### config.mk
export PLATFORM = ihp-sg13g2
export DESIGN_NAME = s_pe_out_collector
export DESIGN_NICKNAME = d
export VERILOG_FILES = /design/src/rtl/pea_pkg.sv /design/src/rtl/s_out_fifo.sv /design/src/rtl/s_pe_out_collector.sv
export SDC_FILE = /design/constraint.sdc
export NUM_CORES = 1
export LEC_CHECK = 0
export BUFFER_PORTS_ARGS = -buffer_cell sg13g2_buf_2
export CORE_AREA = 18 18 138 188
export CTS_CLUSTER_SIZE = 6
export DETAILED_ROUTE_END_ITERATION = 12
export DIE_AREA = 0 0 156 206
export PLACE_DENSITY = 0.85
export SETUP_SLACK_MARGIN = 0.15
export SLEW_MARGIN = 10
export SYNTH_ARGS = -nofsm -noshare
export SYNTH_HDL_FRONTEND = slang
export SYNTH_HIERARCHICAL = 1
export SYNTH_SLANG_ARGS = --single-unit
### constraint.sdc
create_clock -name clk_i -period 1.85 [get_ports clk_i]
set_input_delay 0 -clock clk_i [delete_from_list [all_inputs] [get_ports clk_i]]
set_output_delay 0 -clock clk_i [all_outputs]
set_load 0.05 [all_outputs]
### src/rtl/pea_pkg.sv
// Shared PEA definitions: datapath width and the output-collector state encoding.
package pea_pkg;

   localparam int N_BITS         = 16;
   localparam int OUT_COLL_DEPTH = 4;

   typedef enum logic [1:0] {
      IDLE,
      RUN,
      DRAIN,
      DONE
   } out_coll_state_t;

endpackage

### src/rtl/s_out_fifo.sv
// Registered FIFO with synchronous flush; read data always comes from the
// stored head entry, never from the write port.
module s_out_fifo #(
   parameter int DEPTH = 4,
   parameter int W     = 17
) (
   input  logic                     clk_i,
   input  logic                     rst_n_i,
   input  logic                     push_i,
   input  logic                     pop_i,
   input  logic                     flush_i,
   input  logic [W-1:0]             wdata_i,
   output logic [W-1:0]             rdata_o,
   output logic                     full_o,
   output logic                     empty_o,
   output logic [$clog2(DEPTH):0]   count_o
);

   localparam int AW = $clog2(DEPTH);

   logic [W-1:0]  mem_q [DEPTH];
   logic [AW-1:0] wr_ptr_q, wr_ptr_d;
   logic [AW-1:0] rd_ptr_q, rd_ptr_d;
   logic [AW:0]   count_q,  count_d;
   logic          do_push, do_pop;

   assign full_o  = (count_q == (AW+1)'(DEPTH));
   assign empty_o = (count_q == '0);
   assign count_o = count_q;
   assign rdata_o = mem_q[rd_ptr_q];

   // A pop frees the slot being written in the same cycle, so push-while-full is legal then.
   assign do_push = push_i && (!full_o || pop_i);
   assign do_pop  = pop_i && !empty_o;

   always_comb begin
      wr_ptr_d = wr_ptr_q;
      rd_ptr_d = rd_ptr_q;
      count_d  = count_q;
      if (flush_i) begin
         wr_ptr_d = '0;
         rd_ptr_d = '0;
         count_d  = '0;
      end else begin
         if (do_push) wr_ptr_d = wr_ptr_q + 1'b1;
         if (do_pop)  rd_ptr_d = rd_ptr_q + 1'b1;
         unique case ({do_push, do_pop})
            2'b10:   count_d = count_q + 1'b1;
            2'b01:   count_d = count_q - 1'b1;
            default: count_d = count_q;
         endcase
      end
   end

   // NOTE: non-blocking assignments for all state so every register samples pre-edge values.
   always_ff @(posedge clk_i or negedge rst_n_i) begin
      if (!rst_n_i) begin
         wr_ptr_q <= '0;
         rd_ptr_q <= '0;
         count_q  <= '0;
      end else begin
         wr_ptr_q <= wr_ptr_d;
         rd_ptr_q <= rd_ptr_d;
         count_q  <= count_d;
      end
   end

   // NOTE: storage is deliberately not reset; entries are only observed once count says valid.
   always_ff @(posedge clk_i) begin
      if (do_push && !flush_i) mem_q[wr_ptr_q] <= wdata_i;
   end

endmodule

### src/rtl/s_pe_out_collector.sv
// Captures PE results into a FIFO, re-emits them on a valid/ready stream with
// a job-end 'last' tag, and back-pressures the PEA instead of dropping data.
module s_pe_out_collector
   import pea_pkg::*;
#(
   parameter int DEPTH = OUT_COLL_DEPTH,
   parameter int LEN_W = 16
) (
   input  logic              clk_i,
   input  logic              rst_n_i,
   input  logic              start_i,
   input  logic [LEN_W-1:0]  reg_out_len_i,
   input  logic              mage_done_i,
   input  logic [N_BITS-1:0] pe_res_i,
   input  logic              pe_valid_i,
   output logic              pea_ready_o,
   output logic [N_BITS-1:0] stream_data_o,
   output logic              stream_valid_o,
   output logic              stream_last_o,
   input  logic              stream_ready_i,
   output logic              busy_o,
   output logic              done_o
);

   localparam int CW = $clog2(DEPTH) + 1;

   out_coll_state_t  state_q, state_d;
   logic [LEN_W-1:0] len_q, len_d;
   logic [LEN_W-1:0] acc_cnt_q, acc_cnt_d;

   logic              fifo_full, fifo_empty;
   logic [CW-1:0]     fifo_count;
   logic [N_BITS:0]   head;
   logic              accept, pop, is_last;

   assign is_last = (acc_cnt_q == len_q - LEN_W'(1));
   assign accept  = (state_q == RUN) && (len_q != '0) && pe_valid_i && !fifo_full;
   assign pop     = !fifo_empty && stream_ready_i;

   // Depends on registered state and count only, never on stream_ready_i.
   assign pea_ready_o    = (state_q != RUN) || (fifo_count < CW'(DEPTH));
   assign stream_valid_o = !fifo_empty;
   assign stream_data_o  = fifo_empty ? '0 : head[N_BITS-1:0];
   assign stream_last_o  = !fifo_empty && head[N_BITS];
   assign busy_o         = (state_q != IDLE);
   assign done_o         = (state_q == DONE);

   s_out_fifo #(
      .DEPTH (DEPTH),
      .W     (N_BITS + 1)
   ) u_fifo (
      .clk_i   (clk_i),
      .rst_n_i (rst_n_i),
      .push_i  (accept),
      .pop_i   (pop),
      .flush_i (mage_done_i),
      .wdata_i ({is_last, pe_res_i}),
      .rdata_o (head),
      .full_o  (fifo_full),
      .empty_o (fifo_empty),
      .count_o (fifo_count)
   );

   // NOTE: every always_comb output gets a default first so no latch is inferred.
   always_comb begin
      state_d   = state_q;
      len_d     = len_q;
      acc_cnt_d = acc_cnt_q;
      unique case (state_q)
         IDLE: begin
            if (start_i) begin
               len_d     = reg_out_len_i;
               acc_cnt_d = '0;
               state_d   = RUN;
            end
         end
         RUN: begin
            // A zero-length job spends one cycle here, then completes with no output.
            if (len_q == '0) begin
               state_d = DONE;
            end else if (accept) begin
               acc_cnt_d = acc_cnt_q + LEN_W'(1);
               if (is_last) state_d = DRAIN;
            end
         end
         DRAIN: begin
            if (pop && head[N_BITS]) state_d = DONE;
         end
         DONE: begin
            state_d = IDLE;
         end
         default: state_d = IDLE;
      endcase
      if (mage_done_i) begin
         state_d   = IDLE;
         acc_cnt_d = '0;
      end
   end

   always_ff @(posedge clk_i or negedge rst_n_i) begin
      if (!rst_n_i) begin
         state_q   <= IDLE;
         len_q     <= '0;
         acc_cnt_q <= '0;
      end else begin
         state_q   <= state_d;
         len_q     <= len_d;
         acc_cnt_q <= acc_cnt_d;
      end
   end

endmodule

# Word level (Yosys, flattened, before mapping)
# Memory sizes are Yosys's and may differ from the RTL's.
# Index checks and enable logic that the tools add are counted.
dict set report op_classes {
  add_sub_neg 6
  multipliers 0
  div_mod_pow 0
  n_lt_le_gt_ge 1
  n_eq_ne 14
  n_shift 0
  mux 21
  bitwise_logic 0
  n_reduce_logical 26
}
# cell n
set op_table {}
lappend op_table {{$mux W16} 5}
lappend op_table {{$pmux W16 S2} 1}
lappend op_table {{$mux W2} 10}
lappend op_table {{$add A16 B1 Y16 const B} 1}
lappend op_table {{$eq A16 B16 Y1} 1}
lappend op_table {{$logic_not A16 Y1} 1}
lappend op_table {{$reduce_bool A16 Y1} 1}
lappend op_table {{$sub A16 B1 Y16 const B} 1}
lappend op_table {{$logic_and A1 B1 Y1} 9}
lappend op_table {{$ne A3 B3 Y1 const B} 3}
lappend op_table {{$pmux W2 S4} 1}
lappend op_table {{$reduce_and A4 Y1} 2}
lappend op_table {{$eq A2 B2 Y1 const B} 3}
lappend op_table {{$pmux W3 S2} 1}
lappend op_table {{$reduce_bool A2 Y1} 3}
lappend op_table {{$reduce_bool A3 Y1} 2}
lappend op_table {{$add A2 B1 Y2 const B} 2}
lappend op_table {{$eq A2 B1 Y1 const B} 2}
lappend op_table {{$ne A4 B2 Y1 const B} 1}
lappend op_table {{$ne A4 B3 Y1 const B} 1}
lappend op_table {{$add A3 B1 Y3 const B} 1}
lappend op_table {{$eq A3 B3 Y1 const B} 1}
lappend op_table {{$logic_not A1 Y1} 3}
lappend op_table {{$logic_not A3 Y1} 1}
lappend op_table {{other kinds (9)} 11}
dict set report totals {
  regBits 41
  latchBits 0
  ramBits 68
  mem_bits_ro 0
  in_bits 38
  output_inout_bits 21
  n_memories 1
}
# memory words word_bits read_ports rd_clocked_by_memory_dff write_ports line
set mem_list {}
lappend mem_list {u_fifo.mem_q 4 17 1 0 1 s_out_fifo.sv:21} ;# logic [W-1:0] mem_q [DEPTH];

# Longest topological paths before layout
# Gate-level depths: netlist (run 1).
dict set report logic_depth {
  depth_word 8
  depth_mapped 13
  depth_no_buf 10
}

# Cells and area by module
# Netlist (run 1), hierarchy kept.
# module n_inst cells_each area_each_um2
set by_module_without_submodules {}
lappend by_module_without_submodules {s_out_fifo 1 221 6230.6}
lappend by_module_without_submodules {s_pe_out_collector 1 268 4124.1}

# Worst setup path before layout (run 1)
# OpenSTA, ideal clock, no wires.
dict set report synth_path {
  path_kind {register -> register}
  startpoint {register len_q[0]}
  endpoint {memory u_fifo.mem_q[1][16]}
  setup_time_ps 122
  arrival_ps 1659
  required_ps 1728
  slack_ps 68
  path_stages_with_launch 11
  period_less_slack_ps 1782
  cell_sequence {dfrbpq_1 -> nor3_2 -> nand3_1 -> o21ai_1 -> inv_1 -> inv_1 -> a21o_2 -> or4_2 -> buf_4 -> buf_2 -> mux2_1}
}
dict set report synth_between {
  elab_chain_cells 8
}
# element line
set synth_rtl {}
lappend synth_rtl {{from (decl)} s_pe_out_collector.sv:28} ;# logic [LEN_W-1:0] len_q, len_d;
lappend synth_rtl {{from (signal assigned)} s_pe_out_collector.sv:107} ;# len_q <= len_d;
lappend synth_rtl {{$reduce_bool A16 Y1} s_pe_out_collector.sv:37} ;# assign accept = (state_q == RUN) && (len_q != '0) && pe_valid_i && !fifo_full;
lappend synth_rtl {{$logic_and A1 B1 Y1 (3 in series)} s_pe_out_collector.sv:37}
lappend synth_rtl {{via accept} s_pe_out_collector.sv:34} ;# logic accept, pop, is_last;
lappend synth_rtl {{$logic_and A1 B1 Y1} s_out_fifo.sv:33} ;# assign do_push = push_i && (!full_o || pop_i);
lappend synth_rtl {{$logic_and A1 B1 Y1} s_out_fifo.sv:70} ;# if (do_push && !flush_i) mem_q[wr_ptr_q] <= wdata_i;
lappend synth_rtl {{$mux W1} s_out_fifo.sv:70}
lappend synth_rtl {{$mux W1 (implied by the code)} s_out_fifo.sv:70}
lappend synth_rtl {{to (decl)} s_out_fifo.sv:21}
# The timed path passes the listed nets, and every way through them passes these cells.

# Final worst setup path (run 1)
dict set report layout_path {
  startpoint {register u_fifo.count_q[0], in the netlist u_fifo/count_o[0]}
  endpoint {memory u_fifo.mem_q[0][5]}
}
# element line
set layout_rtl {}
lappend layout_rtl {{from (decl)} s_out_fifo.sv:24} ;# logic [AW:0] count_q, count_d;
lappend layout_rtl {{from (signal assigned)} s_out_fifo.sv:64} ;# count_q <= count_d;
lappend layout_rtl {{$eq A3 B3 Y1} s_out_fifo.sv:27} ;# assign full_o = (count_q == (AW+1)'(DEPTH));
lappend layout_rtl {{via fifo_full} s_pe_out_collector.sv:31} ;# logic fifo_full, fifo_empty;
lappend layout_rtl {{$logic_not A1 Y1} s_pe_out_collector.sv:37}
lappend layout_rtl {{$logic_and A1 B1 Y1} s_pe_out_collector.sv:37}
lappend layout_rtl {{via accept} s_pe_out_collector.sv:34}
lappend layout_rtl {{$logic_and A1 B1 Y1} s_out_fifo.sv:33}
lappend layout_rtl {{$logic_and A1 B1 Y1} s_out_fifo.sv:70}
lappend layout_rtl {{$mux W1} s_out_fifo.sv:70}
lappend layout_rtl {{$mux W1 (implied by the code)} s_out_fifo.sv:70}
# The timed path passes the listed nets, and every way through them passes these cells.

==> out/results.txt, run 1 <==
CTS tree: built
Critical Path AT: 1.81 ns
non-filler instance count after layout: 712
Worst Path Required: 2.02 ns
overall die width: 156 microns
Cell Rows: 44
post-detailed-route DRC marker count: 0
placed insts: 632
setup TNS: 0 ns
DIE AREA: 32100 sq um
clock slew at reported path FFs: 0.03 ns
quantity of I/O buffers inserted on ports: 58
critical path launch point: u_fifo/count_o[0]
area of the core region: 19900 sq um
Peak VDD IR: 7.89 mV
number of max-slew violations in the final report: 0
final setup skew: 0.0144 ns
H-tree levels: 4
height of the die: 206 microns
top library cells by usage in the layout, fill and taps aside: 107 x dfrbpq_1, 79 x mux2_1, 68 x tiehi, 66 x buf_2, 53 x buf_1
Hold Path Origin: pe_valid_i
static leakage: 536 nW
DR iter-0 viols: 369
Crit Path Category: flip-flop to flip-flop
total clock sinks: 109
overall overflow remaining after global route: 0
wire length of the first global-routing pass: 32400 microns
number of warning messages in the yosys log: 4
WL per Instance: 28.9 microns
count of vias placed by the detailed router: 4457
FF+latch area: 5340 sq um
number of nets in the final layout: 737
post-synthesis instance area: 10400 sq um
max-fanout violation count: 1
Clock Latency Late Sink: 0.31 ns
post-synth cell types: 40
initial core utilization: 0.521
initial antenna violation count: 0
HPWL Detailed: 14600 microns
worst hold path depth: 5
power per cell area: 494 nW/um^2
Fmax: 611 MHz
Worst Reg2Reg Path Length in Cells: 11
clock root buffer: buf_8
detailed-route vias per instance: 6.26
maximum number of pins on one net before global-route repair: 17
num ports: 59
placer's final routability congestion estimate: 0.550
number of filler instances in the final layout: 890
fraction of final layout cells with drive strength greater than 1: 0.154
relative max-transition margin: 0.860
final hold vios: 0
number of antenna cells inserted: 0
type of element capturing the critical path: flip-flop
run status: finished with violations
biggest fanout along the worst timing path: 7
maximum buffer depth of the clock tree: 2
residual antenna-violating net count after detailed routing: 0
violations in the final reports: fanout limit
Layout Area Growth over Synthesis: 24.9%
post-synthesis area per instance: 21.2 sq um
final setup violation count: 0
inserted tap cell count: 0
share of the clock period used by the worst path after layout: 0.884
Final Critical Period: 1.64 ns
instance count of the mapped netlist: 489
launching element type of the critical path: flip-flop
total clock buffers created by CTS: 17
vias in the first global route: 4592
unrepaired setup endpoints after global routing: yes
worst min path class: input pin to flip-flop
area of combinational cells with multiple inputs: 4620 sq um
number of flip-flops and latches in the synthesized netlist: 109
GR Util All Layers: 0.0897
most common cell after layout, fill and taps aside: dfrbpq_1
total detailed-routing wirelength: 20600 microns
number of iterations in the first detailed-routing pass: 4
Seq/Total Area, Yosys: 0.516
Power, Total: 6.39 mW
count of maximum capacitance violations: 0
Worst Tran Pin Value: 0.350 ns
startpoint of the lowest-slack register-to-register path: u_fifo/count_o[0]
==> cells in the mapped netlist (all sizes together) <==
cell type,number,area share
nor2,32,0.023
nor4,6,0.0084
a21oi,18,0.016
nor3,10,0.0095
tiehi,1,0.00070
o21ai,34,0.030
nand3b,8,0.0098
a21o,5,0.0063
nand4,10,0.011
nor2b,26,0.023
xnor2,8,0.011
a22oi,1,0.0010
or4,2,0.0030
and2,8,0.0070
inv,15,0.0079
dfrbpq,109,0.52
xor2,9,0.013
mux2,88,0.16
and3,2,0.0025
buf,23,0.030
and4,5,0.0070
nand3,10,0.0088
nand2,19,0.013
or2,3,0.0026
or3,2,0.0026
a221oi,7,0.0098
nand2b,11,0.0096
mux4,17,0.063
==> registers in the layout, summed over array words and instances, names as in the netlist <==
register,cells
acc_cnt_q,16
len_q,16
state_q,2
u_fifo/count_o,3
u_fifo/mem_q,68
u_fifo/rd_ptr_q,2
u_fifo/wr_ptr_q,2
==> power breakdown <==
| part | total [mW] | internal, mW | switching, mW |
|---|---|---|---|
| Combinational | 0.696 | 0.397 | 0.299 |
| Sequential | 3.62 | 3.50 | 0.120 |
| Clock | 2.08 | 1.37 | 0.702 |
==> metal layers <==
metal | wire length [microns] | GRT usage
Metal2 | 11800 | 0.252
Metal3 | 7450 | 0.115
Metal4 | 1300 | 0.00846
Metal5 | 0 | 0
==> cells by family (layout without fill, tap and decap cells) <==
group,Yosys count,count (layout),synth area share
AO/OA/AOI/OAI,65,65,0.0627
XOR/XNOR,17,17,0.0238
multiplexers,105,105,0.218
buffers and inverters,38,194,0.0382
flip-flops,109,109,0.516
other,1,68,0.000701
AND/OR/NAND/NOR,154,154,0.141
==> final cells by class <==
type	count	share of cell area
sequential	109	0.413
multi-input combinational	341	0.357
timing repair buffer	147	0.119
clock buffer	29	0.0647
tie	68	0.0382
inverter	15	0.00645
clock inverter	3	0.00126
==> through the flow <==
step	hold slack [ns]	setup WS, ns	util	cell area [sq um]
after floorplan	0.0558	0.156	-	10900
after global placement	0.195	0.105	0.572	11400
after detailed placement	0.196	0.0207	0.572	11400
after CTS	-0.0718	0.128	0.646	12800
after global routing	0.0730	0.120	0.651	12900
final	0.0548	0.214	0.651	12900
==> critical path: stages, from the launching register on <==
cell	delay, ns
dfrbpq_2	0.22
nor2_2	0.06
and2_1	0.08
nand2b_1	0.09
nor2_1	0.06
o21ai_1	0.08
inv_2	0.06
inv_1	0.05
a21o_2	0.17
nor4_2	0.25
buf_2	0.19
mux2_2	0.20
==> final timing paths <==
kind / to / slack (ns)
min in group asynchronous: len_q[13] / 0.31
hold reg to reg: u_fifo/mem_q[0][8] / 0.32
setup reg to reg: u_fifo/mem_q[0][5] / 0.21
hold / removal: state_q[1] / 0.05
max in group asynchronous: u_fifo/wr_ptr_q[0] / 0.96
setup / recovery: u_fifo/mem_q[0][5] / 0.21
==> what timing repair did <==
| item | 4_1_cts | 5_1_grt |
|---|---|---|
| setup buffers | 5 | 9 |
| resized for setup | 3 | 2 |
| hold buffers | 33 | 1 |
| endpoints found under the hold margin | 84 | 3 |
| setup endpoints to repair | 37 | 51 |
| pin swaps | 3 | 6 |
No activity file was read; power rests on OpenSTA's default activity.
==> run 2: changes to the inputs <==
--- a/config.mk
+++ b/config.mk
@@ -8,7 +8,7 @@
 export BUFFER_PORTS_ARGS = -buffer_cell sg13g2_buf_2
-export CORE_AREA = 18 18 138 188
+export CORE_AREA = 18 18 187 139
 export CTS_CLUSTER_SIZE = 6
 export DETAILED_ROUTE_END_ITERATION = 12
-export DIE_AREA = 0 0 156 206
-export PLACE_DENSITY = 0.85
+export DIE_AREA = 0 0 205 157
+export PLACE_DENSITY = 0.86
 export SETUP_SLACK_MARGIN = 0.15
==> constraint.sdc (replaced) <==
create_clock -name clk_i -period 1.85 [get_ports clk_i]
set_input_delay 0.0925 -clock clk_i [delete_from_list [all_inputs] [get_ports clk_i]]
set_output_delay 0.0925 -clock clk_i [all_outputs]
set_load 0.05 [all_outputs]
==> run 2 against run 1 <==
Against the previous run:
- the flow still finishes with violations (fanout limit)
- count of clock-buffer cells in the layout unchanged
- critical endpoint is now u_fifo/mem_q[3][2]
- non-clock buffer count down 5
- worst hold slack worse by 0.038 ns
- register-to-register slack about the same
- highest routed layer is now Metal5
==> out/results.txt, run 2 (same netlist as run 1, synthesis figures left out) <==
count of vias placed by the detailed router: 4534 (+1.7%)
combinational share of power: 0.108 (about the same)
post-detailed-route DRC marker count: 0 (unchanged)
wire length of the first global-routing pass: 31700 microns (-2.1%)
Final Critical Period: 1.63 ns (-0.00952 ns)
overall overflow remaining after global route: 0 (unchanged)
Worst Reg2Reg Path Length in Cells: 9 (-2)
clock root buffer: buf_8
number of iterations in the first detailed-routing pass: 5 (+1)
H-tree levels: 4 (unchanged)
Fmax: 615 MHz (+0.59%)
sequential cell fraction of total power: 0.568 (+0.002)
top library cells by usage in the layout, fill and taps aside: 106 x dfrbpq_1, 79 x mux2_1, 71 x buf_2, 68 x tiehi, 48 x buf_1
initial antenna violation count: 0 (unchanged)
number of antenna cells inserted: 0 (unchanged)
count of maximum capacitance violations: 0 (unchanged)
most common cell after layout, fill and taps aside: dfrbpq_1
setup TNS: 0 ns (unchanged)
initial core utilization: 0.524 (+0.00359)
Crit Path Category: flip-flop to flip-flop
worst hold path depth: 2 (-3)
maximum number of pins on one net before global-route repair: 17 (unchanged)
placer's final routability congestion estimate: 0.499 (-9.3%)
CTS tree: built
maximum buffer depth of the clock tree: 2 (unchanged)
number of filler instances in the final layout: 840 (-5.6%)
static leakage: 537 nW (+0.28%)
Core Util, Final: 0.653 (+0.00274)
relative max-transition margin: 0.862 (+0.00151)
area of the core region: 19700 sq um (-0.68%)
power per cell area: 494 nW/um^2 (about the same)
Cell Rows: 31 (-30%)
GR Util All Layers: 0.0854 (-0.00431)
WL per Instance: 28.6 microns (-1.1%)
Peak VDD IR: 17.9 mV (+130%)
final setup skew: 0.00867 ns (-0.00577 ns)
clock slew at reported path FFs: 0.03 ns (about the same)
DIE AREA: 32200 sq um (+0.15%)
fraction of final layout cells with drive strength greater than 1: 0.173 (+0.0181)
total clock buffers created by CTS: 17 (unchanged)
clock power share: 0.325 (about the same)
final setup violation count: 0 (unchanged)
biggest fanout along the worst timing path: 7 (unchanged)
inserted tap cell count: 0 (unchanged)
HPWL Detailed: 14300 microns (-2.4%)
height of the die: 157 microns (-24%)
DR iter-0 viols: 338 (-8.4%)
Worst Path Required: 2.02 ns (about the same)
Final Hold Slack: 0.0168 ns (-0.0380 ns)
Critical Path AT: 1.80 ns (about the same)
residual antenna-violating net count after detailed routing: 0 (unchanged)
register containing the most flip-flops in the final layout: u_fifo/mem_q
final hold vios: 0 (unchanged)
max-fanout violation count: 1 (unchanged)
quantity of I/O buffers inserted on ports: 58 (unchanged)
total detailed-routing wirelength: 20200 microns (-1.8%)
overall die width: 205 microns (+31%)
reported net switching power: 1.10 mW (-1.6%)
Cell Int Power: 5.27 mW (about the same)
Clock Latency Late Sink: 0.30 ns (about the same)
switching part of the total: 0.173 (-0.00229)
launching element type of the critical path: flip-flop
type of element capturing the critical path: flip-flop
Power, Total: 6.37 mW (-0.35%)
number of max-slew violations in the final report: 0 (unchanged)
worst min path class: input pin to flip-flop
number of nets in the final layout: 732 (-0.68%)
run status: finished with violations
Worst Tran Pin Value: 0.346 ns (-0.00378 ns)
unrepaired setup endpoints after global routing: no
vias in the first global route: 4635 (+0.94%)
share of the clock period used by the worst path after layout: 0.879 (-0.00515)
max FFs per register: 68 (unchanged)
total clock sinks: 109 (unchanged)
num ports: 59 (unchanged)
violations in the final reports: fanout limit
registers with the most flip-flops: u_fifo/mem_q x68, acc_cnt_q x16, len_q x16
Layout Area Growth over Synthesis: 24.6%
detailed-route vias per instance: 6.41 (+2.4%)
[run 2: cell count changes in the layout (fill, tap and decap cells not counted), moves of 3 or more]
| cell | change |
|---|---|
| buf_1 | -5 |
| dlygate4sd3_1 | -7 |
| buf_2 | +5 |
| buf_8 | +3 |
[run 2: metal layers]
layer   GRT usage  wire length, microns  vias to the layer above
Metal2      0.224                 10800                     2125
Metal1          -                     -                     2221
Metal4    0.00299                   924                        2
Metal3      0.127                  8430                      186
Metal5          0                    14                        -
[run 2: layout make-up]
| class | count | area [sq um] | share of cell area |
|---|---|---|---|
| clock inverter | 3 | 16.3 | 0.00127 |
| inverter | 15 | 85.3 | 0.00661 |
| tie | 68 | 494 | 0.0383 |
| timing repair buffer | 142 | 1490 | 0.115 |
| multi-input combinational | 341 | 4630 | 0.359 |
| clock buffer | 29 | 836 | 0.0648 |
| sequential | 109 | 5350 | 0.414 |
[run 2: worst max-delay path: stages, from the launching register on]
cell	delay, ns
dfrbpq_2	0.20
nor4_2	0.20
nand3_1	0.19
o21ai_1	0.22
inv_2	0.07
buf_2	0.13
nand4_1	0.08
buf_4	0.11
buf_2	0.13
mux2_1	0.18
[run 2: path summary, 6_finish.rpt]
| check | slack (ns) | to | startpoint |
|---|---|---|---|
| min in group asynchronous | 0.40 | len_q[8] | rst_n_i |
| hold reg to reg | 0.32 | u_fifo/mem_q[3][13] | u_fifo/mem_q[3][13] |
| max in group asynchronous | 0.87 | state_q[1] | rst_n_i |
| setup / recovery | 0.22 | u_fifo/mem_q[3][2] | len_q[6] |
| setup reg to reg | 0.22 | u_fifo/mem_q[3][2] | len_q[6] |
| hold / removal | 0.02 | u_fifo/mem_q[3][0] | pe_res_i[0] |
[run 2: power groups by stage]
stage               Combinational, mW  Sequential, mW  Clock (mW)
floorplan                       0.486            3.60           0
global placement                0.602            3.63           0
detailed placement              0.624            3.64           0
CTS                             0.659            3.61        2.09
global route                    0.738            3.64        2.18
finish                          0.685            3.62        2.07
[run 2: what timing repair did]
item / in CTS / in global routing
endpoints found under the hold margin: 28 / 13
setup endpoints to repair: 54 / 81
resized for setup: 2 / 17
setup buffers: 7 / 5
hold buffers: 21 / 6
pin swaps: 6 / 5
[run 2: per-stage QoR]
stage	setup slack (ns)	area, sq um	std cells
2_1_floorplan	0.156	10900	556
3_3_place_gp	0.150	11400	636
3_5_place_dp	0.0586	11400	636
4_1_cts	0.151	12700	696
5_1_grt	0.122	12900	707
6_report	0.224	12900	707
==> run 3: changes to the inputs <==
- GPL_TIMING_DRIVEN: default -> 0
==> run 3 against run 2 <==
Against the previous run:
- the flow finishes with violations (fanout limit, setup timing)
- final area up 10%
- combinational power up 22%
- utilization rose by 6.8 points
- count of clock-buffer cells in the layout is the same
- sequential cell count unchanged
- critical path type unchanged
==> out/results.txt, run 3 (same netlist as run 1, synthesis figures left out) <==
total clock buffers created by CTS: 17 (unchanged)
clock slew at reported path FFs: 0.03 ns (about the same)
final hold vios: 0 (unchanged)
number of nets in the final layout: 807 (+10%)
H-tree levels: 4 (unchanged)
total clock sinks: 109 (unchanged)
Peak VDD IR: 26.3 mV (+47%)
critical path's most frequent cell: buf_1
GR Util All Layers: 0.105 (+0.0199)
switching part of the total: 0.197 (+0.0243)
startpoint of the lowest-slack register-to-register path: u_fifo/count_o[2]
CTS tree: built
HPWL Detailed: 15000 microns (+4.9%)
Clock Latency Late Sink: 0.31 ns (about the same)
WL per Instance: 39.6 microns (+39%)
area of the core region: 19700 sq um (unchanged)
registers with the most flip-flops: u_fifo/mem_q x68, acc_cnt_q x16, len_q x16
non-filler instance count after layout: 782 (+11%)
biggest fanout along the worst timing path: 8 (+1)
quantity of I/O buffers inserted on ports: 58 (unchanged)
max-fanout violation count: 1 (unchanged)
Final Hold Slack: 0.0131 ns (-0.00370 ns)
worst path setup slack after routing: -0.170 ns (-0.394 ns)
overall die width: 205 microns (unchanged)
Placed Instance Area: 11600 sq um (+1.4%)
Metal4 WL: 4760 microns (+410%)
DR iter-0 viols: 758 (+120%)
residual antenna-violating net count after detailed routing: 0 (unchanged)
inserted tap cell count: 0 (unchanged)
unrepaired setup endpoints after global routing: yes
post-detailed-route DRC marker count: 0 (unchanged)
sequential cell fraction of total power: 0.551 (-0.017)
total detailed-routing wirelength: 31000 microns (+53%)
Cell Rows: 31 (unchanged)
final setup violation count: 24 (+24)
Worst Tran Pin Value: 0.318 ns (-0.0281 ns)
Worst Path Required: 2.00 ns (-0.02 ns)
critical path launch point: u_fifo/count_o[2]
dominant delay contributor by cell family on the critical path: buffers and inverters
detailed-routing wirelength on Metal2: 14400 microns (+33%)
crit-path max cell delay: 0.20 ns (-0.02 ns)
count of maximum capacitance violations: 0 (unchanged)
placer's final routability congestion estimate: 0.502 (+0.58%)
clock root buffer: buf_8
DIE AREA: 32200 sq um (unchanged)
top library cells by usage in the layout, fill and taps aside: 108 x dfrbpq_1, 80 x buf_1, 79 x buf_2, 79 x mux2_1, 68 x tiehi
number of max-slew violations in the final report: 0 (unchanged)
Power, Total: 6.63 mW (+4.1%)
Critical Path AT: 2.17 ns (+0.37 ns)
register containing the most flip-flops in the final layout: u_fifo/mem_q
maximum buffer depth of the clock tree: 2 (unchanged)
type of element capturing the critical path: flip-flop
static leakage: 500 nW (-7.0%)
power per cell area: 466 nW/um^2 (-5.7%)
Slowest-stage cell, CP: dfrbpq_1
initial core utilization: 0.524 (unchanged)
combinational share of power: 0.126 (+0.018)
Worst R2R Setup Slack: -0.17 ns (-0.39 ns)
critical path endpoint: state_q[0]
Cell Int Power: 5.32 mW (+1.1%)
reported net switching power: 1.31 mW (+19%)
Hold Path Origin: pe_res_i[0]
final instance area: 14200 sq um (+10%)
vias in the first global route: 5164 (+11%)
placed insts: 641 (+0.79%)
count of vias placed by the detailed router: 5826 (+28%)
maximum number of pins on one net before global-route repair: 17 (unchanged)
fraction of final layout cells with drive strength greater than 1: 0.217 (+0.0448)
violations in the final reports: fanout limit, setup timing
run status: finished with violations
final setup skew: 0.0146 ns (+0.00596 ns)
Crit Path Category: flip-flop to flip-flop
height of the die: 157 microns (unchanged)
amount of wire on Metal3 after detailed routing: 11600 microns (+38%)
r2r endpoint: state_q[0]
max FFs per register: 68 (unchanged)
relative max-transition margin: 0.873 (+0.0112)
overall overflow remaining after global route: 0 (unchanged)
num ports: 59 (unchanged)
Final Critical Period: 2.02 ns (+0.394 ns)
initial antenna violation count: 0 (unchanged)
number of iterations in the first detailed-routing pass: 5 (unchanged)
Fmax: 495 MHz (-19%)
Buf+Inv Stages, Crit Path: 17 (+13)
worst setup slack before clock tree synthesis: -1.03 ns (-1.09 ns)
instance count on the critical path: 21 (+12)
launching element type of the critical path: flip-flop
Layout Area Growth over Synthesis: 37.6%
detailed-route vias per instance: 7.45 (+16%)
clock power share: 0.324 (about the same)
Worst Reg2Reg Path Length in Cells: 21 (+12)
share of the clock period used by the worst path after layout: 1.09 (+0.213)
wire length of the first global-routing pass: 38000 microns (+20%)
list of cells traversed by the critical path: buf_4, nor3_2, buf_2, buf_8, nor2b_2, buf_1, buf_1, buf_1, buf_1, buf_1, buf_1, buf_1, buf_1, buf_1, buf_1, buf_1, buf_1, buf_1, buf_2, nand3_1, a221oi_1
worst min path class: input pin to flip-flop
number of antenna cells inserted: 0 (unchanged)
number of filler instances in the final layout: 674 (-20%)
most common cell after layout, fill and taps aside: dfrbpq_1
## run 3: worst reg2reg max path, delay by kind of cell (launching register included)
family          cells  stage delay (ns)
buf+inv            17             1.29
simple gates        3             0.23
flops               1             0.20
compound gates      1             0.17
## run 3: metal layers
metal,GRT usage,part of all wire,vias up
Metal5,0,0.0070,-
Metal3,0.144,0.37,623
Metal4,0.0181,0.15,65
Metal2,0.280,0.46,2762
Metal1,-,-,2376
## run 3: layout make-up
cell class	count	area, sq um	area share
Clock buffer	29	836	0.0587
Inverter	15	85.3	0.00599
Multi-Input combinational cell	341	4670	0.328
Timing Repair Buffer	194	2370	0.166
Sequential cell	109	5340	0.375
Clock inverter	3	16.3	0.00115
Buffer	23	428	0.0301
Tie cell	68	494	0.0346
## run 3: worst min path at each step
stage | to | slack [ns] | cells after the start
finish | u_fifo/mem_q[1][0] | 0.01 | 2
global route | u_fifo/mem_q[1][0] | -0.01 | 2
detailed placement | state_q[0] | 0.26 | 2
CTS | u_fifo/mem_q[3][11] | 0.001 | 2
global placement | state_q[0] | 0.26 | 2
floorplan | state_q[0] | 0.15 | 1
## run 3: power by group through the flow
stage	combinational, mW	clock [mW]	sequential (mW)
after floorplan	0.486	0	3.60
after global placement	0.596	0	3.63
after detailed placement	0.632	0	3.64
after CTS	0.712	2.08	3.62
after global routing	0.874	2.23	3.66
final	0.835	2.15	3.65
## run 3: through the flow
| step | util | setup TNS [ns] |
|---|---|---|
| 3_3_place_gp | 0.577 | -14.52 |
| 4_1_cts | 0.687 | 0 |
| 3_5_place_dp | 0.587 | -41.21 |
| 2_1_floorplan | - | 0 |
| 5_1_grt | 0.722 | -3.03 |
| 6_report | 0.722 | -1.37 |
## run 3: repair_timing
| item | in CTS | in global routing |
|---|---|---|
| setup buffers | 48 | 33 |
| endpoints found under the setup margin | 105 | 101 |
| endpoints found under the hold margin | 33 | 2 |
| gates resized for setup | 57 | 54 |
| hold buffers | 26 | 2 |
| pin swaps | 14 | 20 |
